$ cat config.mk
export PLATFORM = ihp-sg13g2
export DESIGN_NAME = tcp_packet_tx_flat
export DESIGN_NICKNAME = d
export VERILOG_FILES = /design/src/rtl/tcp_pkg.sv /design/src/rtl/tcp_packet_tx_if.sv /design/src/rtl/tcp_csum16.sv /design/src/rtl/tcp_packet_tx.sv /design/src/flat_wrapper.sv
export SDC_FILE = /design/constraint.sdc
export NUM_CORES = 1
export LEC_CHECK = 0
export ABC_AREA = 0
export BUFFER_PORTS_ARGS = -buffer_cell sg13g2_buf_4
export CAP_MARGIN = 20
export CORE_ASPECT_RATIO = 1.4
export CORE_UTILIZATION = 55
export CTS_CLUSTER_SIZE = 4
export DETAILED_ROUTE_END_ITERATION = 10
export GPL_TIMING_DRIVEN = 0
export HOLD_SLACK_MARGIN = 0.05
export PLACE_DENSITY = 0.81
export SLEW_MARGIN = 20
export SYNTH_ARGS = -nofsm -noshare
export SYNTH_HDL_FRONTEND = slang
export SYNTH_SLANG_ARGS = --single-unit
$ cat constraint.sdc
create_clock -name clk -period 4.1 [get_ports clk]
set_input_delay 0.82 -clock clk [delete_from_list [all_inputs] [get_ports clk]]
set_output_delay 0.82 -clock clk [all_outputs]
set_load 0.1 [all_outputs]
$ cat src/rtl/tcp_pkg.sv
// Shared definitions for the TCP transmit and receive datapaths.
//   tx_state_e  : transmit framer state encoding
//   HDR_BYTES   : header bytes that follow the preamble
//   FLAG_*      : TCP flag bit positions inside the 9-bit flags field
//   SEQ_W/ACK_W/FLAGS_W/WIN_W : field widths
//   csum_add()  : 16-bit ones-complement add with end-around carry
package tcp_pkg;

    typedef enum logic [2:0] {
        S_IDLE,
        S_HDR,
        S_PAY_ADDR,
        S_PAY_WAIT,
        S_PAY_SEND,
        S_CSUM,
        S_DONE
    } tx_state_e;

    localparam int HDR_BYTES = 14;

    localparam int FLAG_FIN = 0;
    localparam int FLAG_SYN = 1;
    localparam int FLAG_ACK = 4;

    localparam int SEQ_W   = 32;
    localparam int ACK_W   = 32;
    localparam int FLAGS_W = 9;
    localparam int WIN_W   = 16;

    // The folded carry can never carry again: the largest raw sum is
    // 0x1FFFE, which folds to 0xFFFF.
    function automatic logic [15:0] csum_add(input logic [15:0] a, input logic [15:0] b);
        logic [16:0] s;
        s = {1'b0, a} + {1'b0, b};
        return s[15:0] + {15'b0, s[16]};
    endfunction

endpackage

$ cat src/rtl/tcp_packet_tx_if.sv
// Handshake/bus bundle between the transmit framer and its neighbours.
//   master : the framer (drives tx stream, payload address, status)
//   slave  : surroundings (main FSM, payload memory, line modulator)
// Signals: start/control/seq_in/ack_in/flags_in/window_in from the main FSM,
// data_addr/data_rdata to the payload memory, tx_data/tx_valid/tx_ready
// byte stream, busy and packet_sent status.
interface tcp_packet_tx_if
    import tcp_pkg::*;
#(
    parameter int ADDR_W = 4
);
    logic                 start;
    logic                 control;
    logic [SEQ_W-1:0]     seq_in;
    logic [ACK_W-1:0]     ack_in;
    logic [FLAGS_W-1:0]   flags_in;
    logic [WIN_W-1:0]     window_in;
    logic [ADDR_W-1:0]    data_addr;
    logic [7:0]           data_rdata;
    logic [7:0]           tx_data;
    logic                 tx_valid;
    logic                 tx_ready;
    logic                 busy;
    logic                 packet_sent;

    modport master (
        input  start, control, seq_in, ack_in, flags_in, window_in,
        input  data_rdata, tx_ready,
        output data_addr, tx_data, tx_valid, busy, packet_sent
    );

    modport slave (
        output start, control, seq_in, ack_in, flags_in, window_in,
        output data_rdata, tx_ready,
        input  data_addr, tx_data, tx_valid, busy, packet_sent
    );

endinterface

$ cat src/rtl/tcp_csum16.sv
// 16-bit ones-complement checksum over a byte stream.
// Bytes pair big-endian (first byte of a pair is the high byte); a trailing
// odd byte is padded with a zero low byte.
// Ports:
//   clk, reset  : clock, async active-high reset
//   clear       : restart the sum (takes priority over valid)
//   valid       : data_byte is part of the summed stream this cycle
//   data_byte   : next stream byte
//   csum        : ~sum including the byte presented this cycle, so the
//                 result is usable in the same cycle as the last byte
module tcp_csum16
    import tcp_pkg::*;
(
    input  logic        clk,
    input  logic        reset,
    input  logic        clear,
    input  logic        valid,
    input  logic [7:0]  data_byte,
    output logic [15:0] csum
);

    logic [15:0] sum_q, sum_n;
    logic [7:0]  hi_q, hi_n;
    logic        odd_q, odd_n;
    logic [15:0] sum_final;

    always_comb begin
        sum_n = sum_q;
        hi_n  = hi_q;
        odd_n = odd_q;
        if (clear) begin
            sum_n = 16'h0000;
            hi_n  = 8'h00;
            odd_n = 1'b0;
        end else if (valid) begin
            if (odd_q) begin
                sum_n = csum_add(sum_q, {hi_q, data_byte});
                odd_n = 1'b0;
            end else begin
                hi_n  = data_byte;
                odd_n = 1'b1;
            end
        end
        // A half-filled word counts with a zero low byte.
        sum_final = odd_n ? csum_add(sum_n, {hi_n, 8'h00}) : sum_n;
        csum      = ~sum_final;
    end

    always_ff @(posedge clk or posedge reset) begin
        if (reset) begin
            sum_q <= 16'h0000;
            hi_q  <= 8'h00;
            odd_q <= 1'b0;
        end else begin
            sum_q <= sum_n;
            hi_q  <= hi_n;
            odd_q <= odd_n;
        end
    end

endmodule

$ cat src/rtl/tcp_packet_tx.sv
// TCP transmit framer: captures SEQ/ACK/flags/window on the main FSM's
// outgoing-ready level and serialises a framed packet onto a byte stream.
// Frame: A5 preamble, SEQ[4], ACK[4], {7'b0,flags[8]}, flags[7:0],
// window[2], len, 8'h00, payload[len], optional checksum[2].
// Ports:
//   clk, reset : clock, async active-high reset
//   bus        : tcp_packet_tx_if.master (start/fields in, payload memory
//                read port, tx byte stream, busy, packet_sent)
// Build option: TCP_TX_CSUM_EN appends a 16-bit ones-complement checksum
// over every byte after the preamble; without it the frame ends after the
// last header/payload byte.
//
// state      | meaning
// S_IDLE     | waiting for start while armed
// S_HDR      | preamble + 14 header bytes, one per handshake
// S_PAY_ADDR | payload address presented to memory
// S_PAY_WAIT | memory read latency; byte loaded into tx_data
// S_PAY_SEND | payload byte on the stream until accepted
// S_CSUM     | checksum high then low byte
// S_DONE     | packet_sent pulse, then back to idle
module tcp_packet_tx
    import tcp_pkg::*;
#(
    parameter int          PAYLOAD_BYTES = 16,
    parameter int          ADDR_W        = 4,
    parameter logic [7:0]  PREAMBLE      = 8'hA5
)
(
    input  logic            clk,
    input  logic            reset,
    tcp_packet_tx_if.master bus
);

    localparam logic [7:0]        LEN_BYTE  = 8'(PAYLOAD_BYTES);
    localparam logic [ADDR_W-1:0] LAST_ADDR = ADDR_W'(PAYLOAD_BYTES - 1);
    localparam logic [3:0]        LAST_HDR  = 4'(HDR_BYTES);

    tx_state_e            state_q, state_n;
    logic [3:0]           hdr_idx_q, hdr_idx_n;
    logic                 armed_q, armed_n;
    logic [SEQ_W-1:0]     seq_q, seq_n;
    logic [ACK_W-1:0]     ack_q, ack_n;
    logic [FLAGS_W-1:0]   flags_q, flags_n;
    logic [WIN_W-1:0]     win_q, win_n;
    logic                 ctrl_q, ctrl_n;
    logic [7:0]           tx_data_q, tx_data_n;
    logic                 tx_valid_q, tx_valid_n;
    logic [ADDR_W-1:0]    data_addr_q, data_addr_n;
    logic                 busy_q, busy_n;
    logic                 sent_q, sent_n;
    logic [7:0]           hdr_next_byte;
    logic                 accept;
    logic                 hs;
    logic                 tail;

    assign accept = (state_q == S_IDLE) && bus.start && armed_q;
    assign hs     = tx_valid_q && bus.tx_ready;

`ifdef TCP_TX_CSUM_EN
    logic        csum_valid;
    logic [15:0] csum_val;
    logic        csum_idx_q, csum_idx_n;

    // Preamble is excluded from the sum.
    assign csum_valid = hs && (((state_q == S_HDR) && (hdr_idx_q != 4'd0)) ||
                               (state_q == S_PAY_SEND));

    tcp_csum16 u_csum (
        .clk       (clk),
        .reset     (reset),
        .clear     (accept),
        .valid     (csum_valid),
        .data_byte (tx_data_q),
        .csum      (csum_val)
    );
`endif

    // Header byte that follows the one currently on the stream.
    always_comb begin
        hdr_next_byte = 8'h00;
        case (hdr_idx_q + 4'd1)
            4'd1:    hdr_next_byte = seq_q[31:24];
            4'd2:    hdr_next_byte = seq_q[23:16];
            4'd3:    hdr_next_byte = seq_q[15:8];
            4'd4:    hdr_next_byte = seq_q[7:0];
            4'd5:    hdr_next_byte = ack_q[31:24];
            4'd6:    hdr_next_byte = ack_q[23:16];
            4'd7:    hdr_next_byte = ack_q[15:8];
            4'd8:    hdr_next_byte = ack_q[7:0];
            4'd9:    hdr_next_byte = {7'b0, flags_q[8]};
            4'd10:   hdr_next_byte = flags_q[7:0];
            4'd11:   hdr_next_byte = win_q[15:8];
            4'd12:   hdr_next_byte = win_q[7:0];
            4'd13:   hdr_next_byte = ctrl_q ? 8'h00 : LEN_BYTE;
            default: hdr_next_byte = 8'h00;
        endcase
    end

    always_comb begin
        state_n     = state_q;
        hdr_idx_n   = hdr_idx_q;
        armed_n     = armed_q;
        seq_n       = seq_q;
        ack_n       = ack_q;
        flags_n     = flags_q;
        win_n       = win_q;
        ctrl_n      = ctrl_q;
        tx_data_n   = tx_data_q;
        tx_valid_n  = tx_valid_q;
        data_addr_n = data_addr_q;
        busy_n      = busy_q;
        sent_n      = 1'b0;
        tail        = 1'b0;
`ifdef TCP_TX_CSUM_EN
        csum_idx_n  = csum_idx_q;
`endif

        // Holding start high sends one frame; a low cycle re-arms.
        if (!bus.start) begin
            armed_n = 1'b1;
        end

        case (state_q)
            S_IDLE: begin
                if (accept) begin
                    armed_n    = 1'b0;
                    seq_n      = bus.seq_in;
                    ack_n      = bus.ack_in;
                    flags_n    = bus.flags_in;
                    win_n      = bus.window_in;
                    ctrl_n     = bus.control;
                    hdr_idx_n  = 4'd0;
                    tx_data_n  = PREAMBLE;
                    tx_valid_n = 1'b1;
                    busy_n     = 1'b1;
                    state_n    = S_HDR;
                end
            end
            S_HDR: begin
                if (hs) begin
                    if (hdr_idx_q == LAST_HDR) begin
                        if (ctrl_q) begin
                            tail = 1'b1;
                        end else begin
                            data_addr_n = '0;
                            tx_valid_n  = 1'b0;
                            state_n     = S_PAY_ADDR;
                        end
                    end else begin
                        hdr_idx_n = hdr_idx_q + 4'd1;
                        tx_data_n = hdr_next_byte;
                    end
                end
            end
            S_PAY_ADDR: begin
                state_n = S_PAY_WAIT;
            end
            S_PAY_WAIT: begin
                tx_data_n  = bus.data_rdata;
                tx_valid_n = 1'b1;
                state_n    = S_PAY_SEND;
            end
            S_PAY_SEND: begin
                if (hs) begin
                    if (data_addr_q == LAST_ADDR) begin
                        tail = 1'b1;
                    end else begin
                        data_addr_n = data_addr_q + 1'b1;
                        tx_valid_n  = 1'b0;
                        state_n     = S_PAY_ADDR;
                    end
                end
            end
`ifdef TCP_TX_CSUM_EN
            S_CSUM: begin
                if (hs) begin
                    if (!csum_idx_q) begin
                        tx_data_n  = csum_val[7:0];
                        csum_idx_n = 1'b1;
                    end else begin
                        tx_valid_n = 1'b0;
                        sent_n     = 1'b1;
                        state_n    = S_DONE;
                    end
                end
            end
`endif
            S_DONE: begin
                busy_n  = 1'b0;
                state_n = S_IDLE;
            end
            default: begin
                tx_valid_n = 1'b0;
                busy_n     = 1'b0;
                state_n    = S_IDLE;
            end
        endcase

        // Last header/payload byte accepted: checksum trailer or finish.
        if (tail) begin
`ifdef TCP_TX_CSUM_EN
            // csum_val already includes the byte being accepted this cycle.
            tx_data_n  = csum_val[15:8];
            tx_valid_n = 1'b1;
            csum_idx_n = 1'b0;
            state_n    = S_CSUM;
`else
            tx_valid_n = 1'b0;
            sent_n     = 1'b1;
            state_n    = S_DONE;
`endif
        end
    end

    always_ff @(posedge clk or posedge reset) begin
        if (reset) begin
            state_q     <= S_IDLE;
            hdr_idx_q   <= 4'd0;
            armed_q     <= 1'b1;
            seq_q       <= '0;
            ack_q       <= '0;
            flags_q     <= '0;
            win_q       <= '0;
            ctrl_q      <= 1'b0;
            tx_data_q   <= 8'h00;
            tx_valid_q  <= 1'b0;
            data_addr_q <= '0;
            busy_q      <= 1'b0;
            sent_q      <= 1'b0;
`ifdef TCP_TX_CSUM_EN
            csum_idx_q  <= 1'b0;
`endif
        end else begin
            state_q     <= state_n;
            hdr_idx_q   <= hdr_idx_n;
            armed_q     <= armed_n;
            seq_q       <= seq_n;
            ack_q       <= ack_n;
            flags_q     <= flags_n;
            win_q       <= win_n;
            ctrl_q      <= ctrl_n;
            tx_data_q   <= tx_data_n;
            tx_valid_q  <= tx_valid_n;
            data_addr_q <= data_addr_n;
            busy_q      <= busy_n;
            sent_q      <= sent_n;
`ifdef TCP_TX_CSUM_EN
            csum_idx_q  <= csum_idx_n;
`endif
        end
    end

    assign bus.tx_data     = tx_data_q;
    assign bus.tx_valid    = tx_valid_q;
    assign bus.data_addr   = data_addr_q;
    assign bus.busy        = busy_q;
    assign bus.packet_sent = sent_q;

endmodule
$ cat src/flat_wrapper.sv
// flat-port wrapper written by rule: the top's interface ports become plain ports
module tcp_packet_tx_flat import tcp_pkg::*;
#(
    parameter int          PAYLOAD_BYTES = 16,
    parameter int          ADDR_W        = 4,
    parameter logic [7:0]  PREAMBLE      = 8'hA5
)
  (clk, reset, bus_start, bus_control, bus_seq_in, bus_ack_in, bus_flags_in, bus_window_in, bus_data_rdata, bus_tx_ready, bus_data_addr, bus_tx_data, bus_tx_valid, bus_busy, bus_packet_sent);
  tcp_packet_tx_if #(.ADDR_W(ADDR_W)) bus_i ();
  input  logic clk;
  input  logic reset;
  input wire logic [$bits(bus_i.start)-1:0] bus_start;
  input wire logic [$bits(bus_i.control)-1:0] bus_control;
  input wire logic [$bits(bus_i.seq_in)-1:0] bus_seq_in;
  input wire logic [$bits(bus_i.ack_in)-1:0] bus_ack_in;
  input wire logic [$bits(bus_i.flags_in)-1:0] bus_flags_in;
  input wire logic [$bits(bus_i.window_in)-1:0] bus_window_in;
  input wire logic [$bits(bus_i.data_rdata)-1:0] bus_data_rdata;
  input wire logic [$bits(bus_i.tx_ready)-1:0] bus_tx_ready;
  output wire logic [$bits(bus_i.data_addr)-1:0] bus_data_addr;
  output wire logic [$bits(bus_i.tx_data)-1:0] bus_tx_data;
  output wire logic [$bits(bus_i.tx_valid)-1:0] bus_tx_valid;
  output wire logic [$bits(bus_i.busy)-1:0] bus_busy;
  output wire logic [$bits(bus_i.packet_sent)-1:0] bus_packet_sent;
  assign bus_i.start = bus_start;
  assign bus_i.control = bus_control;
  assign bus_i.seq_in = bus_seq_in;
  assign bus_i.ack_in = bus_ack_in;
  assign bus_i.flags_in = bus_flags_in;
  assign bus_i.window_in = bus_window_in;
  assign bus_i.data_rdata = bus_data_rdata;
  assign bus_i.tx_ready = bus_tx_ready;
  assign bus_data_addr = bus_i.data_addr;
  assign bus_tx_data = bus_i.tx_data;
  assign bus_tx_valid = bus_i.tx_valid;
  assign bus_busy = bus_i.busy;
  assign bus_packet_sent = bus_i.packet_sent;
  tcp_packet_tx #(.PAYLOAD_BYTES(PAYLOAD_BYTES), .ADDR_W(ADDR_W), .PREAMBLE(PREAMBLE)) u_core (.clk(clk), .reset(reset), .bus(bus_i));
endmodule
$ cat ihp-sg13g2_excerpts/config.mk
# Excerpt of ihp-sg13g2/config.mk
# The design's config.mk overrides what is set with ?=.
export DONT_USE_CELLS += \
sg13g2_lgcp_1 \
sg13g2_sighold \
sg13g2_slgcp_1 \
sg13g2_dfrbp_2
export CORE_MARGIN ?= 17.5
export PLACE_DENSITY ?= 0.65
export MIN_ROUTING_LAYER    ?= Metal2
export MAX_ROUTING_LAYER    ?= Metal5
$ cat ihp-sg13g2_excerpts/tech.lef
# Excerpt of ihp-sg13g2/lef/sg13g2_tech.lef
LAYER Metal2
  TYPE ROUTING ;
  DIRECTION VERTICAL ;
  PITCH 0.48 ;
  WIDTH 0.20 ;
END Metal2
LAYER Metal3
  TYPE ROUTING ;
  DIRECTION HORIZONTAL ;
  PITCH 0.42 ;
  WIDTH 0.20 ;
END Metal3
LAYER Metal4
  TYPE ROUTING ;
  DIRECTION VERTICAL ;
  PITCH 0.48 ;
  WIDTH 0.20 ;
END Metal4
LAYER Metal5
  TYPE ROUTING ;
  DIRECTION HORIZONTAL ;
  PITCH 0.42 ;
  WIDTH 0.20 ;
END Metal5
# Excerpt of ihp-sg13g2/lef/sg13g2_stdcell.lef
SITE CoreSite
  CLASS CORE ;
  SIZE 0.48 BY 3.78 ;
END CoreSite
$ cat ihp-sg13g2_excerpts/setRC.tcl
# Excerpt of ihp-sg13g2/setRC.tcl
# Resistance in kohm and capacitance in pF, per um of wire. Final timing uses extracted values instead.
set_layer_rc -layer Metal2 -resistance 2.53519E-03 -capacitance 1.69121E-04
set_layer_rc -layer Metal3 -resistance 1.54329E-03 -capacitance 1.82832E-04
set_layer_rc -layer Metal4 -resistance 6.31424E-04 -capacitance 1.66454E-04
set_layer_rc -layer Metal5 -resistance 6.84051E-04 -capacitance 8.57431E-05
set_wire_rc -signal -resistance 2.07259E-03 -capacitance 1.73072E-04
set_wire_rc -clock -resistance 2.48603E-03 -capacitance 1.44812E-04
$ cat ihp-sg13g2_excerpts/cells.lib
/* Excerpt of the cell library that the flow read, with its values unchanged. Cells: for some kinds
   of gate, the type with the most total area after synthesis of the first run. It also covers part
   of the worst setup path after layout of the first run. Some of that path's arcs have their delay
   table, with only the index points near the path's slews and loads. Of an arc's conditions, only
   those that set its delay on the path are kept. Further tables are examples, with their first few
   index points only. Other cells, attributes and tables are omitted. */
/* ihp-sg13g2/lib/sg13g2_stdcell_typ_1p20V_25C.lib */
library (sg13g2_stdcell_typ_1p20V_25C) {
  delay_model : table_lookup;
  capacitive_load_unit (1,pf);
  leakage_power_unit : "1pW";
  time_unit : "1ns";
  voltage_unit : "1V";
  input_threshold_pct_fall : 50;
  input_threshold_pct_rise : 50;
  nom_temperature : 25;
  nom_voltage : 1.2;
  output_threshold_pct_fall : 50;
  output_threshold_pct_rise : 50;
  slew_lower_threshold_pct_fall : 20;
  slew_lower_threshold_pct_rise : 20;
  slew_upper_threshold_pct_fall : 80;
  slew_upper_threshold_pct_rise : 80;
  operating_conditions (sg13g2_stdcell_typ_1p20V_25C) {
    process : 1;
    temperature : 25;
    voltage : 1.2;
  }
  power_lut_template (POWER_7x7ds1) {
    variable_1 : input_transition_time;
    variable_2 : total_output_net_capacitance;
  }
  lu_table_template (TIMING_DELAY_7x7ds1) {
    variable_1 : input_net_transition;
    variable_2 : total_output_net_capacitance;
  }
  power_lut_template (passive_POWER_7x1ds1) {
    variable_1 : input_transition_time;
  }
  cell (sg13g2_and2_1) {
    area : 9.072;
    pin (X) {
      direction : "output";
      function : "(A*B)";
      max_capacitance : 0.3;
      timing () {
        related_pin : "B";
        timing_sense : positive_unate;
        timing_type : combinational;
        cell_rise (TIMING_DELAY_7x7ds1) {
          index_1 ("0.174, 0.3294, 0.6408");
          index_2 ("0.001, 0.0234");
          values ( \
            "0.12286, 0.19369", \
            "0.153264, 0.226618", \
            "0.194895, 0.275986" \
          );
        }
      }
    }
    pin (A) {
      direction : "input";
      capacitance : 0.00254256;
      rise_capacitance : 0.00254437;
      fall_capacitance : 0.00254074;
    }
    pin (B) {
      direction : "input";
      capacitance : 0.00253612;
      rise_capacitance : 0.0025895;
      fall_capacitance : 0.00248274;
    }
  }
  cell (sg13g2_buf_16) {
    area : 45.36;
    cell_leakage_power : 1385.39;
    pin (X) {
      direction : "output";
      function : "A";
      max_capacitance : 4.8;
      timing () {
        related_pin : "A";
        timing_sense : positive_unate;
        timing_type : combinational;
        cell_rise (TIMING_DELAY_7x7ds1) {
          index_1 ("0.0186, 0.0966, 0.174, 0.3294, 0.6408, 1.263");
          index_2 ("0.001, 0.3744, 0.624");
          values ( \
            "0.0559696, 0.129942, 0.174003", \
            "0.09361, 0.168776, 0.212744", \
            "0.118026, 0.195208, 0.238981", \
            "0.153532, 0.234971, 0.278392", \
            "0.20233, 0.294003, 0.336776", \
            "0.267844, 0.375442, 0.419163" \
          );
        }
      }
    }
    pin (A) {
      direction : "input";
      capacitance : 0.0170499;
      rise_capacitance : 0.0173358;
      fall_capacitance : 0.016764;
    }
  }
  cell (sg13g2_buf_2) {
    area : 9.072;
    pin (X) {
      direction : "output";
      function : "A";
      max_capacitance : 0.6;
      timing () {
        related_pin : "A";
        timing_sense : positive_unate;
        timing_type : combinational;
        cell_rise (TIMING_DELAY_7x7ds1) {
          index_1 ("0.0186, 0.0966");
          index_2 ("0.001, 0.0468");
          values ( \
            "0.0560683, 0.126202", \
            "0.0935084, 0.164723" \
          );
        }
      }
    }
    pin (A) {
      direction : "input";
      capacitance : 0.00261926;
      rise_capacitance : 0.002663;
      fall_capacitance : 0.00257552;
    }
  }
  cell (sg13g2_dfrbpq_1) {
    area : 48.9888;
    cell_leakage_power : 510.516;
    pin (Q) {
      direction : "output";
      function : "IQ";
      max_capacitance : 0.3;
    }
    pin (CLK) {
      direction : "input";
      capacitance : 0.00276968;
      rise_capacitance : 0.00296935;
      fall_capacitance : 0.00253673;
      internal_power () {
        rise_power (passive_POWER_7x1ds1) {
          index_1 ("0.0186, 0.0966, 0.174");
          values ( \
            "0.0110468, 0.0106605, 0.0106869" \
          );
        }
      }
    }
    pin (D) {
      direction : "input";
      capacitance : 0.00141962;
      rise_capacitance : 0.00140953;
      fall_capacitance : 0.00142972;
    }
    pin (RESET_B) {
      direction : "input";
      capacitance : 0.00508666;
      rise_capacitance : 0.00509659;
      fall_capacitance : 0.00507838;
    }
    ff (IQ,IQN) {
      clear : "RESET_B'";
      clocked_on : "CLK";
      next_state : "D";
    }
  }
  cell (sg13g2_mux2_1) {
    area : 18.144;
    cell_leakage_power : 246.339;
    pin (X) {
      direction : "output";
      function : "(!S*A0)+(S*A1)";
      max_capacitance : 0.3;
      timing () {
        related_pin : "S";
        timing_sense : negative_unate;
        timing_type : combinational;
        when : "(A0 * !A1)";
        cell_fall (TIMING_DELAY_7x7ds1) {
          index_1 ("0.174, 0.3294");
          index_2 ("0.001, 0.0234, 0.039");
          values ( \
            "0.193266, 0.259153, 0.295551", \
            "0.223782, 0.289763, 0.326061" \
          );
        }
      }
      internal_power () {
        related_pin : "S";
        rise_power (POWER_7x7ds1) {
          index_1 ("0.0186, 0.0966, 0.174");
          index_2 ("0.001, 0.0234");
          values ( \
            "0.00907677, 0.00945737", \
            "0.00898543, 0.00934673", \
            "0.00895423, 0.00924473" \
          );
        }
      }
    }
    pin (A0) {
      direction : "input";
      capacitance : 0.00278055;
      rise_capacitance : 0.00282301;
      fall_capacitance : 0.00273808;
    }
    pin (A1) {
      direction : "input";
      capacitance : 0.00288461;
      rise_capacitance : 0.0029269;
      fall_capacitance : 0.00284232;
    }
    pin (S) {
      direction : "input";
      capacitance : 0.00505031;
      rise_capacitance : 0.00509659;
      fall_capacitance : 0.00500403;
    }
  }
  cell (sg13g2_nand2b_2) {
    area : 14.5152;
    pin (Y) {
      direction : "output";
      function : "!(!A_N*B)";
      max_capacitance : 0.6;
      timing () {
        related_pin : "B";
        timing_sense : negative_unate;
        timing_type : combinational;
        cell_fall (TIMING_DELAY_7x7ds1) {
          index_1 ("0.0186, 0.0966, 0.174");
          index_2 ("0.001, 0.0468");
          values ( \
            "0.0274965, 0.129096", \
            "0.0485484, 0.170376", \
            "0.0602434, 0.206255" \
          );
        }
      }
    }
    pin (A_N) {
      direction : "input";
      capacitance : 0.00219968;
      rise_capacitance : 0.00223209;
      fall_capacitance : 0.00216728;
    }
    pin (B) {
      direction : "input";
      capacitance : 0.00561566;
      rise_capacitance : 0.00570838;
      fall_capacitance : 0.00552294;
    }
  }
  cell (sg13g2_nor2_1) {
    area : 7.2576;
    pin (Y) {
      direction : "output";
      function : "!(A+B)";
      max_capacitance : 0.3;
      timing () {
        related_pin : "B";
        timing_sense : negative_unate;
        timing_type : combinational;
        cell_rise (TIMING_DELAY_7x7ds1) {
          index_1 ("0.0186, 0.0966");
          index_2 ("0.001, 0.0234, 0.039");
          values ( \
            "0.0354437, 0.167884, 0.257977", \
            "0.0583183, 0.203188, 0.293381" \
          );
        }
      }
    }
    pin (A) {
      direction : "input";
      capacitance : 0.00304068;
      rise_capacitance : 0.00301218;
      fall_capacitance : 0.00306918;
    }
    pin (B) {
      direction : "input";
      capacitance : 0.00291906;
      rise_capacitance : 0.00299277;
      fall_capacitance : 0.00284534;
    }
  }
}
; Word-level counts from Yosys, hierarchy flattened
; Index checks and enable logic that the tools add are counted.
[classes]
n_addsub = 2
reduce_logical = 16
n_eq_ne = 34
n_bitwise = 1
mux = 43
[op_table]
columns = op, count
row1 = case mux 8 bit (13 select lines), 1
row2 = equality test 4 bit (second input constant), 8
row3 = 2-to-1 mux 4 bit, 8
row4 = 2-to-1 mux 8 bit, 3
row5 = case mux 8 bit (3 select lines), 1
row6 = 2-to-1 mux 3 bit, 7
row7 = equality test 4 x 3 -> 1 bit (second input constant), 4
row8 = 2-to-1 mux 1 bit, 16
row9 = case mux 4 bit (2 select lines), 2
row10 = case mux 3 bit (5 select lines), 1
row11 = != test 3 x 1 -> 1 bit (second input constant), 4
row12 = AND reduction 6 bit, 2
row13 = != test 2 x 1 -> 1 bit (second input constant), 5
row14 = adder 4 x 1 -> 4 bit (second input constant), 2
row15 = equality test 4 x 2 -> 1 bit (second input constant), 2
row16 = AND reduction 4 bit, 2
row17 = AND reduction 7 bit, 1
row18 = equality test 3 x 2 -> 1 bit (second input constant), 2
row19 = equality test 3 bit (second input constant), 2
row20 = != test 2 bit (second input constant), 3
row21 = 2-to-1 mux 5 bit, 1
row22 = case mux 1 bit (5 select lines), 1
row23 = equality test 4 x 1 -> 1 bit (second input constant), 1
row24 = case mux 1 bit (2 select lines), 2
row25 = other kinds (11), 15
[totals]
register_bits = 113
output_inout_bits = 15

; Logic depth before layout (Yosys ltp)
; Gate-level depths: netlist of the first run.
[depth]
word_depth = 6
depth_mapped = 8
ltp_nobuf = 5

; Worst setup path before layout of the first run
; Ideal clock, no wire load.
[synth_timing]
path_type = input -> register
start = input port bus_start
end = register u_core.ctrl_q
path_slack_ps = 2466
t_arrival_ps = 1512
t_required_ps = 3978
path_stages = 7
path_cell_list = nand2b_2 -> nor2_1 -> and2_1 -> buf_2 -> buf_16 -> buf_16 -> mux2_1
[synth_between]
elab_chain_len = 3
[synth_rtl]
columns = item, line_no
row1 = "start, declared", flat_wrapper.sv:12  ; input wire logic [$bits(bus_i.start)-1:0] bus_start;
row2 = logical AND 1 bit (2 in a row), tcp_packet_tx.sv:56  ; assign accept = (state_q == S_IDLE) && bus.start && armed_q;
row3 = AND reduction 2 bit (no line), n/a
row4 = "end signal, assigned", tcp_packet_tx.sv:241  ; ctrl_q <= ctrl_n;
row5 = "end, declared", tcp_packet_tx.sv:45  ; logic ctrl_q, ctrl_n;
; No other way between the ends.
; A chain may end at the register's enable or synchronous reset.

; Final worst setup path of the first run
[layout_timing]
start = input port bus_start
end = register u_core.win_q[6]
[layout_between]
elab_chain_len = 3
[layout_rtl]
columns = item, line_no
row1 = logical AND 1 bit (2 in a row), tcp_packet_tx.sv:56
row2 = AND reduction 2 bit (no line), n/a
row3 = "end signal, assigned", tcp_packet_tx.sv:240  ; win_q <= win_n;
row4 = "end, declared", tcp_packet_tx.sv:44  ; logic [WIN_W-1:0] win_q, win_n;
; No other way between the ends.

; Cells and area after synthesis of the first run, for the excerpt's cell types
[synth_cells_by_type]
columns = cell, count, area_um2
row1 = dfrbpq_1, 113, 5535.7
row2 = mux2_1, 111, 2014.0
row3 = buf_16, 11, 499.0
row4 = and2_1, 18, 163.3
row5 = nor2_1, 14, 101.6
row6 = buf_2, 11, 99.8
row7 = nand2b_2, 2, 29.0
row8 = types not in the excerpt (26), 221, 2167.7
row9 = total, 501, 10610.1

; Cell delays on the worst setup path of the routed design of the first run
; Loads are pin plus wire capacitance. Wire resistance can move a delay away from a plain table lookup.
[layout_path_start]
path_type = input -> register
input_arrival_ns = 0.8200
[layout_path_arcs]
columns = cell, arc, edges, wire_delay_in_ns, input_slew_ns, output_load_pF, arc_delay_ns, t_out_ns
row1 = buf_4, A to X, rise to rise, 0.0000, 0.0001, 0.0154, 0.0727, 0.8927
row2 = nand2b_2, B to Y, rise to fall, 0.0001, 0.0313, 0.0151, 0.0631, 0.9560
row3 = nor2_1, B to Y, fall to rise, 0.0002, 0.0580, 0.0230, 0.1828, 1.1390
row4 = and2_1, B to X, rise to rise, 0.0005, 0.2025, 0.0034, 0.1361, 1.2755
row5 = buf_2, A to X, rise to rise, 0.0000, 0.0336, 0.0243, 0.0990, 1.3745
row6 = buf_16, A to X, rise to rise, 0.0001, 0.0592, 0.0511, 0.0853, 1.4599
row7 = buf_1, A to X, rise to rise, 0.0004, 0.0277, 0.1679, 0.5184, 1.9786
row8 = buf_16, A to X, rise to rise, 0.0052, 0.6818, 0.0387, 0.2159, 2.1997
row9 = buf_1, A to X, rise to rise, 0.0004, 0.0510, 0.0800, 0.2863, 2.4863
row10 = mux2_1, S to X, rise to fall, 0.0024, 0.3288, 0.0059, 0.2380, 2.7267
[layout_path_end]
t_arrival_ns = 2.7268
t_required_ns = 4.3409
path_slack_ns = 1.6141

==> key figures, run 1 <==
Finish
  • FF/Latch Area: 5540 µm²
  • P&R area growth vs syn: 34.4%
  • N_diodes: 0
  • Area taken by multi-input logic gates: 4180 µm²
  • Filler instances: 726
  • Fin nets: 822
  • Share of post-route cells with drive strength above 1: 28.4%

GRT
  • Vias in the first global route: 5113
  • Largest net degree at the start of global routing: 17
  • First-pass GRT wire length: 38800 µm
  • Grt ovf: 0
  • Initial antenna violation count: 0
  • GRT Resource Usage Total: 11.7%

Critical path
  • Critical Path Source Type: input port
  • Setup CP Type: in -> reg
  • CP endpoint kind: flip-flop
  • CP Max Fanout: 8
  • Worst EP arrival: 2.73 ns
  • WP data required: 4.34 ns

STA
  • RSZ-0062 raised after global routing: no
  • Slew headroom: 72.8%
  • Tmin final: 2.49 ns
  • Max Freq: 402 MHz
  • Final setup violation count: 0
  • Total negative slack: 0 ns
  • Worst Max-Slew Pin Slew: 0.682 ns
  • Final Max Slew Viols: 0
  • Final Hold Fails: 0
  • Final period utilization: 60.6%
  • Final Skew: 0.00787 ns
  • Max-fanout violation count: 1

Die
  • Die ar.: 30400 µm²
  • Starting density of the core: 55.7%
  • Io pins: 117
  • Core box area: 19000 µm²
  • Row cnt: 43
  • Tap cells: 0
  • Die Height: 199 µm
  • Chip width: 152 µm

Synth
  • Synth Warn #: 1
  • Syn nets: 603
  • Synth cell types: 33
  • Synthesized area per cell: 21.2 µm²
  • Synthesized area: 10600 µm²
  • #FFs+latches synth: 113
  • Mapped Cells: 501
  • Seq/Total Area, Yosys: 52.2%

CTS
  • Clk sinks: 113
  • Clock Path Buffers: 3
  • Skew-Pair Late Insertion Delay: 0.37 ns
  • Post-CTS Hold Buffers: 0
  • Setup bufs post-CTS: 0
  • CTS buffer count: 49
  • Post-cts resize count: 0
  • CTS tree: done
  • H-tree Lvls: 5
  • Root buf cell: buf_8
  • Clock slew at reported path FFs: 0.02 ns

Detailed routing
  • Initial DRC count: 484
  • Initial DRT Pass Iterations: 5
  • Post-route ant nets: 0
  • # DRC: 0
  • Via count: 4944
  • Total Routed Length: 25500 µm
  • Routed WL per cell: 34.8 µm
  • Vias per cell: 6.74

Placement
  • Hpwl dp: 19800 µm
  • RD Place Congestion: 0.519
  • Port Buffers: 116

Status
  • Failing checks: max-fanout violations
  • Status: finished, violations left

Pwr
  • Pleak: 0.452 µW
  • Total Power: 5920 µW
  • Peak supply drop: 7200 µV
  • Cell Pwr Density: 415 nW/µm²

Hold path
  • Hold Path Class: reg -> reg

Run
  • Max Cap Violations: 0
==> cell type report <==
type,count,share of cell area [%]
plain buffers,35,5.59
clock buffers,49,10.5
clock inverters,15,0.573
inverters,18,0.700
multi-input cells,335,29.3
flip-flops and latches,113,38.8
repair buffers,168,14.5
==> path summary, 6_finish.rpt <==
path                            depth (start not counted)  slack, ns                              start                           endpoint
worst max-delay path                                   10       1.61                          bus_start        u_core.win_q[6]$_DFFE_PP0P_
worst min-delay path                                    2       0.31  u_core.bus.tx_data[6]$_DFFE_PP0P_  u_core.bus.tx_data[6]$_DFFE_PP0P_
worst max register to register                         10       1.79      u_core.state_q[0]$_DFFE_PP0P_        u_core.win_q[6]$_DFFE_PP0P_
worst min register to register                          2       0.31  u_core.bus.tx_data[6]$_DFFE_PP0P_  u_core.bus.tx_data[6]$_DFFE_PP0P_
max in group asynchronous                               6       2.50                              reset        u_core.win_q[0]$_DFFE_PP0P_
min in group asynchronous                               4       0.99                              reset      u_core.state_q[0]$_DFFE_PP0P_
==> per-stage QoR <==
step	util [%]	hold slack, ns	setup slack, ns	instances	area (µm²)
6_report	74.9	0.307	1.61	733	14300
3_3_place_gp	64.6	0.283	0.481	617	12300
4_1_cts	74.9	0.303	1.61	733	14300
5_1_grt	74.9	0.321	1.54	733	14300
3_5_place_dp	66.6	0.297	1.23	669	12700
2_1_floorplan	-	0.298	1.13	501	10600
==> registers in the layout (all words and copies together) (netlist names), 3 cells and up <==
signal	count
u_core.ack_q	32
u_core.bus.data_addr	4
u_core.bus.tx_data	8
u_core.flags_q	9
u_core.hdr_idx_q	4
u_core.seq_q	32
u_core.state_q	3
u_core.win_q	16
==> Yosys cell counts <==
master | number | area (µm²)
a22oi_1 | 13 | 141
and4_1 | 2 | 29.0
o21ai_1 | 35 | 318
nor3_1 | 16 | 145
nand2b_1 | 6 | 54.4
inv_2 | 1 | 7.26
inv_1 | 17 | 92.5
nand3_1 | 37 | 336
nor2_2 | 2 | 21.8
nor2b_1 | 5 | 45.4
buf_4 | 3 | 43.5
a221oi_1 | 6 | 87.1
mux2_1 | 111 | 2010
nand2_1 | 15 | 109
nor4_1 | 8 | 87.1
buf_16 | 11 | 499
buf_1 | 5 | 36.3
buf_8 | 5 | 118
nand4_1 | 4 | 43.5
a21o_1 | 5 | 63.5
dfrbpq_1 | 113 | 5540
and2_1 | 18 | 163
nand2b_2 | 2 | 29.0
buf_2 | 11 | 99.8
or3_1 | 1 | 12.7
xor2_1 | 1 | 14.5
and3_1 | 3 | 38.1
a21oi_1 | 19 | 172
nor2b_2 | 4 | 50.8
nand3b_1 | 4 | 50.8
nand2_2 | 2 | 21.8
a21oi_2 | 2 | 29.0
nor2_1 | 14 | 102
==> cells in the final DEF, fill, tap and decap left out, types with 5 or more instances in the layout <==
| master | count |
|---|---|
| o21ai_1 | 35 |
| buf_8 | 38 |
| buf_2 | 11 |
| dfrbpq_1 | 113 |
| nor4_1 | 8 |
| a22oi_1 | 13 |
| nor2_1 | 14 |
| nor2b_1 | 5 |
| buf_1 | 57 |
| buf_16 | 27 |
| buf_4 | 119 |
| and2_1 | 18 |
| a21o_1 | 5 |
| inv_1 | 32 |
| nand2b_1 | 6 |
| a221oi_1 | 6 |
| mux2_1 | 111 |
| nand3_1 | 37 |
| nand2_1 | 15 |
| a21oi_1 | 19 |
| nor3_1 | 16 |
==> report_power, final <==
group / total, µW / switching (µW) / internal, µW
clock: 1620 / 457 / 1160
sequential: 2440 / 217 / 2230
combinational: 1850 / 915 / 936
total: 5920 / 1590 / 4330
==> cell families after synthesis <==
family,after synthesis,synth area share [%]
buffers and inverters,53,8.45
flip-flops,113,52.2
multiplexers,111,19.0
XOR/XNOR,1,0.137
AND/OR/NAND/NOR,143,12.6
AO/OA/AOI/OAI,80,7.64
==> metal layers <==
metal   vias up  wire length (µm)  part of all wire [%]  track usage [%]
Metal4       11              1870                   7.3            0.980
Metal1     2362                 -                     -                -
Metal5        -                73                  0.29                0
Metal2     2290             14000                    55             33.1
Metal3      281              9600                    38             15.3
==> worst max-delay path: stages <==
cell and delay (ns):
buf_4 0.07, nand2b_2 0.06, nor2_1 0.18, and2_1 0.14, buf_2 0.10, buf_16 0.09, buf_1 0.52, buf_16 0.22
buf_1 0.29, mux2_1 0.24
Power figures use the tool's default switching activity.
==> inputs of run 2 (changes only) <==
- CORE_UTILIZATION: 55 -> 51
- PLACE_DENSITY: 0.81 -> 0.78
- clock period: 4.1 -> 2.25 ns (I/O delays scaled with it)
==> run 2 against run 1 <==
The flow still finishes with violations (max-fanout violations). Wire length hardly changed. Flip-flop and latch count stayed put. Cell count stayed put. Highest routed layer unchanged. Core utilization is 4.3 points lower. Non-clock buffer count stayed put. Die area is 6.2% higher. Total power is 82% higher.
==> key figures, run 2 (synthesis gave the netlist of run 1 again) <==
CTS
  • Clock Path Buffers: 3
  • H-tree Lvls: 5
  • Clk sinks: 113
  • Setup bufs post-CTS: 0
  • Clock slew at reported path FFs: 0.02 ns
  • CTS buffer count: 49
  • Post-CTS Hold Buffers: 0
  • Root buf cell: buf_8
  • CTS tree: done
  • Skew-Pair Late Insertion Delay: 0.36 ns

Pwr
  • Psw: 2890 µW
  • Gate power share: 31.3%
  • Pleak: 0.521 µW
  • Switching part of the total power: 26.9%
  • Clock share of power: 27.3%
  • Reg power frac: 41.3%
  • Cell Pwr Density: 754 nW/µm²
  • Peak supply drop: 8600 µV
  • Power Internal: 7870 µW

Finish
  • Share of post-route cells with drive strength above 1: 28.6%
  • Fin nets: 822
  • FF/Latch Area: 5540 µm²
  • N_diodes: 0
  • Filler instances: 847
  • P&R area growth vs syn: 34.4%
  • Area taken by multi-input logic gates: 4180 µm²
  • Most frequent cells in the layout: buf_4, dfrbpq_1, mux2_1, buf_1, buf_8
  • Commonest non-fill, non-tap cell in the layout: buf_4
  • Regs by FF count: u_core.ack_q x32, u_core.seq_q x32, u_core.win_q x16

Detailed routing
  • Via count: 4773
  • # DRC: 0
  • Total Routed Length: 25500 µm
  • Initial DRC count: 399
  • Vias per cell: 6.51
  • Routed WL per cell: 34.8 µm
  • Post-route ant nets: 0
  • Initial DRT Pass Iterations: 5

Die
  • Tap cells: 0
  • Io pins: 117
  • Core box area: 20200 µm²
  • Die ar.: 32300 µm²
  • Die Height: 206 µm
  • Starting density of the core: 52.5%
  • Chip width: 157 µm
  • Row cnt: 44

GRT
  • First-pass GRT wire length: 38000 µm
  • Initial antenna violation count: 0
  • Grt ovf: 0
  • GRT Resource Usage Total: 10.9%
  • Largest net degree at the start of global routing: 17
  • Vias in the first global route: 4977

Status
  • Status: finished, violations left
  • Failing checks: max-fanout violations

STA
  • Max Freq: 494 MHz
  • Final hold slack: 0.252 ns
  • Max-fanout violation count: 1
  • Slew headroom: 84.7%
  • Final Max Slew Viols: 0
  • Worst Max-Slew Pin Slew: 0.383 ns
  • Tmin final: 2.03 ns
  • Final setup violation count: 0
  • Total negative slack: 0 ns
  • Final Skew: 0.00524 ns
  • Final Hold Fails: 0
  • RSZ-0062 raised after global routing: no
  • Final period utilization: 90.0%

Critical path
  • WP data required: 2.49 ns
  • Reg2Reg Depth: 10
  • CP top delay family: buffers and inverters
  • CP endpoint kind: flip-flop
  • CP max stage cell: buf_2
  • Worst r2r src: u_core.state_q[1]$_DFFE_PP0P_
  • Critical path's largest stage delay: 0.29 ns
  • Critical Path Source Type: flip-flop
  • Cell mode on critical path: buf_2
  • Crit path buf inv count: 7
  • Crit-path cells: buf_2, buf_1, nor2_2, and2_1, buf_2, buf_16, buf_2, buf_16, buf_1, mux2_1
  • Worst EP arrival: 2.27 ns
  • Worst Setup SP: u_core.state_q[1]$_DFFE_PP0P_
  • CP Max Fanout: 8
  • Crit. path cell count: 10
  • Setup CP Type: reg -> reg

Hold path
  • Hold Path Class: in -> reg
  • Hold Startpoint: bus_start
  • WHS Path Cells: 3

Placement
  • RD Place Congestion: 0.527
  • Hpwl dp: 19700 µm
  • Port Buffers: 116

Run
  • Max Cap Violations: 0
## run 2: changes by cell type in the layout (fill, tap and decap cells not counted)
cell,previous run,this run
buf_1,57,56
buf_2,11,12
inv_2,1,2
inv_1,32,31
## run 2: final timing paths
check	to	slack (ns)
setup / recovery	u_core.win_q[5]$_DFFE_PP0P_	0.22
hold / removal	u_core.armed_q$_DFF_PP1_	0.25
setup reg to reg	u_core.win_q[5]$_DFFE_PP0P_	0.22
hold reg to reg	u_core.bus.tx_data[6]$_DFFE_PP0P_	0.30
max in group asynchronous	u_core.seq_q[19]$_DFFE_PP0P_	1.18
min in group asynchronous	u_core.ack_q[6]$_DFFE_PP0P_	0.58
## run 2: final cells by class
cell class / count / share of cell area [%]
repair buffers: 168 / 14.5
plain buffers: 35 / 5.59
inverters: 18 / 0.712
multi-input cells: 335 / 29.3
clock inverters: 15 / 0.573
clock buffers: 49 / 10.5
flip-flops and latches: 113 / 38.8
## run 2: power by group through the flow
stage,Combinational [µW],Clock [µW],Sequential [µW]
2_1_floorplan,2120,0,4640
3_3_place_gp,3120,0,4440
3_5_place_dp,3320,0,4450
5_1_grt,3560,3060,4530
4_1_cts,3340,2950,4450
6_report,3370,2940,4450
## run 2: stage by stage
| stage | worst slack, ns | std cells | area [µm²] | util (%) | power (µW) |
|---|---|---|---|---|---|
| finish | 0.224 | 733 | 14300 | 70.6 | 10800 |
| global route | 0.139 | 733 | 14300 | 70.6 | 11200 |
| CTS | 0.238 | 733 | 14300 | 70.6 | 10700 |
| detailed placement | -0.230 | 669 | 12700 | 62.7 | 7770 |
| global placement | 0.193 | 617 | 12300 | 60.9 | 7560 |
| floorplan | 0.602 | 501 | 10600 | - | 6760 |
## run 2: metal layers
layer | routed length (µm) | vias up | track usage, %
Metal4 | 1950 | 9 | 1.48
Metal3 | 9770 | 234 | 14.9
Metal5 | 60 | - | 0
Metal2 | 13700 | 2181 | 28.7
Metal1 | - | 2349 | -
## run 2: worst min-delay path: cells and delay by family
family | cells | cell delay (ns)
buffers and inverters | 2 | 0.09
AOI/OAI and AO/OA | 1 | 0.04
## run 2: timing repair
action,in CTS,in global routing
endpoints found under the hold margin,0,0
endpoints found under the setup margin,24,0
resized for setup,1,0
==> inputs of run 3 (changes only) <==
- ABC_AREA: 0 -> 1
- CORE_UTILIZATION: 51 -> 55
- PLACE_DENSITY: 0.78 -> 0.81
- clock period: 2.25 -> 2.4 ns (I/O delays scaled with it)
==> run 3 against run 2 <==
The flow still finishes with violations (max-fanout violations). Synthesized cell count increased by 8.6%. Wire length decreased by 7.6%. Non-clock buffer count decreased by 24. Count of clock-buffer cells in the layout unchanged. Largest power group unchanged. Critical path depth unchanged. Flip-flop and latch count unchanged. Total power decreased by 11%. Global-route usage increased by 0.33 points. Fmax increased by 20%. Clock power decreased by 6%. Clock skew increased by 0.0043 ns. First-iteration DRC count decreased by 10%.
==> key figures, run 3 <==
STA
  • Final Max Slew Viols: 0
  • Final period utilization: 70.5%
  • Tmin final: 1.69 ns
  • Worst Max-Slew Pin Slew: 0.597 ns
  • Slew headroom: 76.2%
  • RSZ-0062 raised after global routing: no
  • Max Freq: 591 MHz
  • Max-fanout violation count: 1
  • Final setup violation count: 0
  • Total negative slack: 0 ns
  • Final Skew: 0.00955 ns
  • Final Hold Fails: 0

CTS
  • Clock slew at reported path FFs: 0.02 ns
  • Post-cts resize count: 0
  • Clock Path Buffers: 3
  • Post-CTS Hold Buffers: 0
  • H-tree Lvls: 5
  • CTS buffer count: 49
  • Root buf cell: buf_8
  • Clk sinks: 113
  • CTS tree: done
  • Skew-Pair Late Insertion Delay: 0.37 ns
  • Setup bufs post-CTS: 0

Critical path
  • Crit path buf inv count: 6
  • CP endpoint kind: flip-flop
  • CP max stage cell: buf_1
  • CP top delay family: buffers and inverters
  • Critical Path Source Type: flip-flop
  • WP data required: 2.64 ns
  • Setup CP Type: reg -> reg
  • Worst EP arrival: 1.93 ns
  • Critical path's largest stage delay: 0.25 ns
  • Crit-path cells: nor2_1, nand2_2, inv_1, nand2_1, buf_2, buf_4, buf_1, buf_4, buf_1, mux2_1
  • CP Max Fanout: 8

Detailed routing
  • Initial DRT Pass Iterations: 5
  • Wire length on Metal4: 1460 µm
  • DRT Metal2 WL: 12800 µm
  • Total Routed Length: 23600 µm
  • Post-route ant nets: 0
  • Metal3 wire len: 9310 µm
  • # DRC: 0
  • Vias per cell: 6.19
  • Routed WL per cell: 30.9 µm
  • Via count: 4726
  • Initial DRC count: 358

Finish
  • P&R area growth vs syn: 35.8%
  • Commonest non-fill, non-tap cell in the layout: buf_4
  • Most frequent cells in the layout: buf_4, dfrbpq_1, mux2_1, nor2_1, inv_1
  • Fin nets: 852
  • N_diodes: 0
  • Filler instances: 662
  • Share of post-route cells with drive strength above 1: 28.3%
  • Fin util: 77.1%
  • Regs by FF count: u_core.ack_q x32, u_core.seq_q x32, u_core.win_q x16
  • Non-filler cells, final: 763

Synth
  • Synth cell types: 29
  • Mapped Cells: 544
  • Synth top area share: 55.8%
  • Count leader, synth: dfrbpq_1
  • Synth Warn #: 1
  • Top_reg_cell synth: dfrbpq_1
  • Yosys top cell by area: dfrbpq_1
  • Post-synth top cells: dfrbpq_1, mux2_1, nor2_1
  • Synthesized area per cell: 18.2 µm²
  • Largest cells by area after synthesis: dfrbpq_1, mux2_1, a21oi_1, nor2_1, nand2_1
  • Synthesized area: 9920 µm²
  • #FFs+latches synth: 113
  • Syn nets: 646
  • Seq/Total Area, Yosys: 55.8%

Pwr
  • Reg power frac: 43.0%
  • Cell Pwr Density: 708 nW/µm²
  • Peak supply drop: 9290 µV
  • Pleak: 0.389 µW
  • Power Internal: 6910 µW
  • Switching part of the total power: 27.5%
  • Gate power share: 28.0%
  • Psw: 2620 µW
  • Total Power: 9530 µW
  • Clock share of power: 29.1%

GRT
  • Initial antenna violation count: 0
  • First-pass GRT wire length: 34900 µm
  • GRT Resource Usage Total: 11.2%
  • Largest net degree at the start of global routing: 17
  • Grt ovf: 0
  • Vias in the first global route: 4795

Die
  • Die ar.: 28800 µm²
  • Row cnt: 41
  • Die Height: 194 µm
  • Chip width: 149 µm
  • Core box area: 17500 µm²
  • Io pins: 117
  • Tap cells: 0
  • Starting density of the core: 56.7%

Placement
  • Cells after DPL: 699
  • RD Place Congestion: 0.548
  • Port Buffers: 116
  • Hpwl dp: 18000 µm

Status
  • Status: finished, violations left
  • Failing checks: max-fanout violations

Hold path
  • Hold Path Class: in -> reg

Run
  • Max Cap Violations: 0
run 3: cell types whose count changed in the layout (fill, tap and decap cells not counted), moves of 7 or more:
cell	previous run	this run
nor4_1	8	1
buf_1	56	44
a21oi_1	19	53
a22oi_1	13	6
o21ai_1	35	18
nand2_1	15	48
and2_1	18	1
nor2b_1	5	26
nor2_1	14	64
buf_16	27	17
mux2_1	111	67
inv_1	31	56
nand3_1	37	28
run 3: final cells by class:
cell class	count	area, µm²	share of cell area, %
clock inverters	15	81.6	0.606
clock buffers	49	1500	11.2
repair buffers	155	1970	14.6
plain buffers	24	307	2.28
inverters	52	325	2.41
multi-input cells	355	3750	27.9
flip-flops and latches	113	5540	41.1
run 3: worst reg2reg max path: stages, from the launching register on:
cell	delay [ns]
dfrbpq_1	0.24
nor2_1	0.10
nand2_2	0.06
inv_1	0.05
nand2_1	0.03
buf_2	0.11
buf_4	0.12
buf_1	0.21
buf_4	0.18
buf_1	0.25
mux2_1	0.23
run 3: layer usage:
layer	up-vias	global-route usage [%]	part of all wire [%]
Metal1	2350	-	-
Metal2	2180	30.4	54
Metal3	194	15.6	40
Metal4	2	0.722	6.2
Metal5	-	0	0.11
run 3: power by group through the flow:
stage	clock network (µW)	registers (µW)	logic, µW
6_report	2770	4100	2670
5_1_grt	2880	4160	2880
4_1_cts	2770	4100	2660
3_5_place_dp	0	4100	2620
3_3_place_gp	0	4080	2460
2_1_floorplan	0	4330	1560
run 3: final timing paths:
path                                               start  cells after the start                             to  slack [ns]
setup / recovery           u_core.state_q[2]$_DFFE_PP0P_                     10    u_core.seq_q[0]$_DFFE_PP0P_        0.71
hold / removal                                 bus_start                      3       u_core.armed_q$_DFF_PP1_        0.27
setup reg to reg           u_core.state_q[2]$_DFFE_PP0P_                     10    u_core.seq_q[0]$_DFFE_PP0P_        0.71
hold reg to reg                 u_core.armed_q$_DFF_PP1_                      2       u_core.armed_q$_DFF_PP1_        0.29
max in group asynchronous                          reset                      7  u_core.flags_q[2]$_DFFE_PP0P_        0.95
min in group asynchronous                          reset                      3  u_core.state_q[2]$_DFFE_PP0P_        0.50
run 3: logic make-up (layout without fill, tap and decap cells):
family	Yosys count	after routing	synth area share [%]
buffers and inverters	76	295	6.35
AOI/OAI and AO/OA	78	78	7.30
DFF	113	113	55.8
and+or+nand+nor	210	210	18.3
muxes	67	67	12.3
run 3: through the flow:
step	setup WS (ns)	area [µm²]	hold slack (ns)
2_1_floorplan	0.722	9920	0.269
3_3_place_gp	0.330	11600	0.280
3_5_place_dp	0.557	11900	0.285
4_1_cts	0.708	13500	0.251
5_1_grt	0.572	13500	0.241
6_report	0.709	13500	0.265
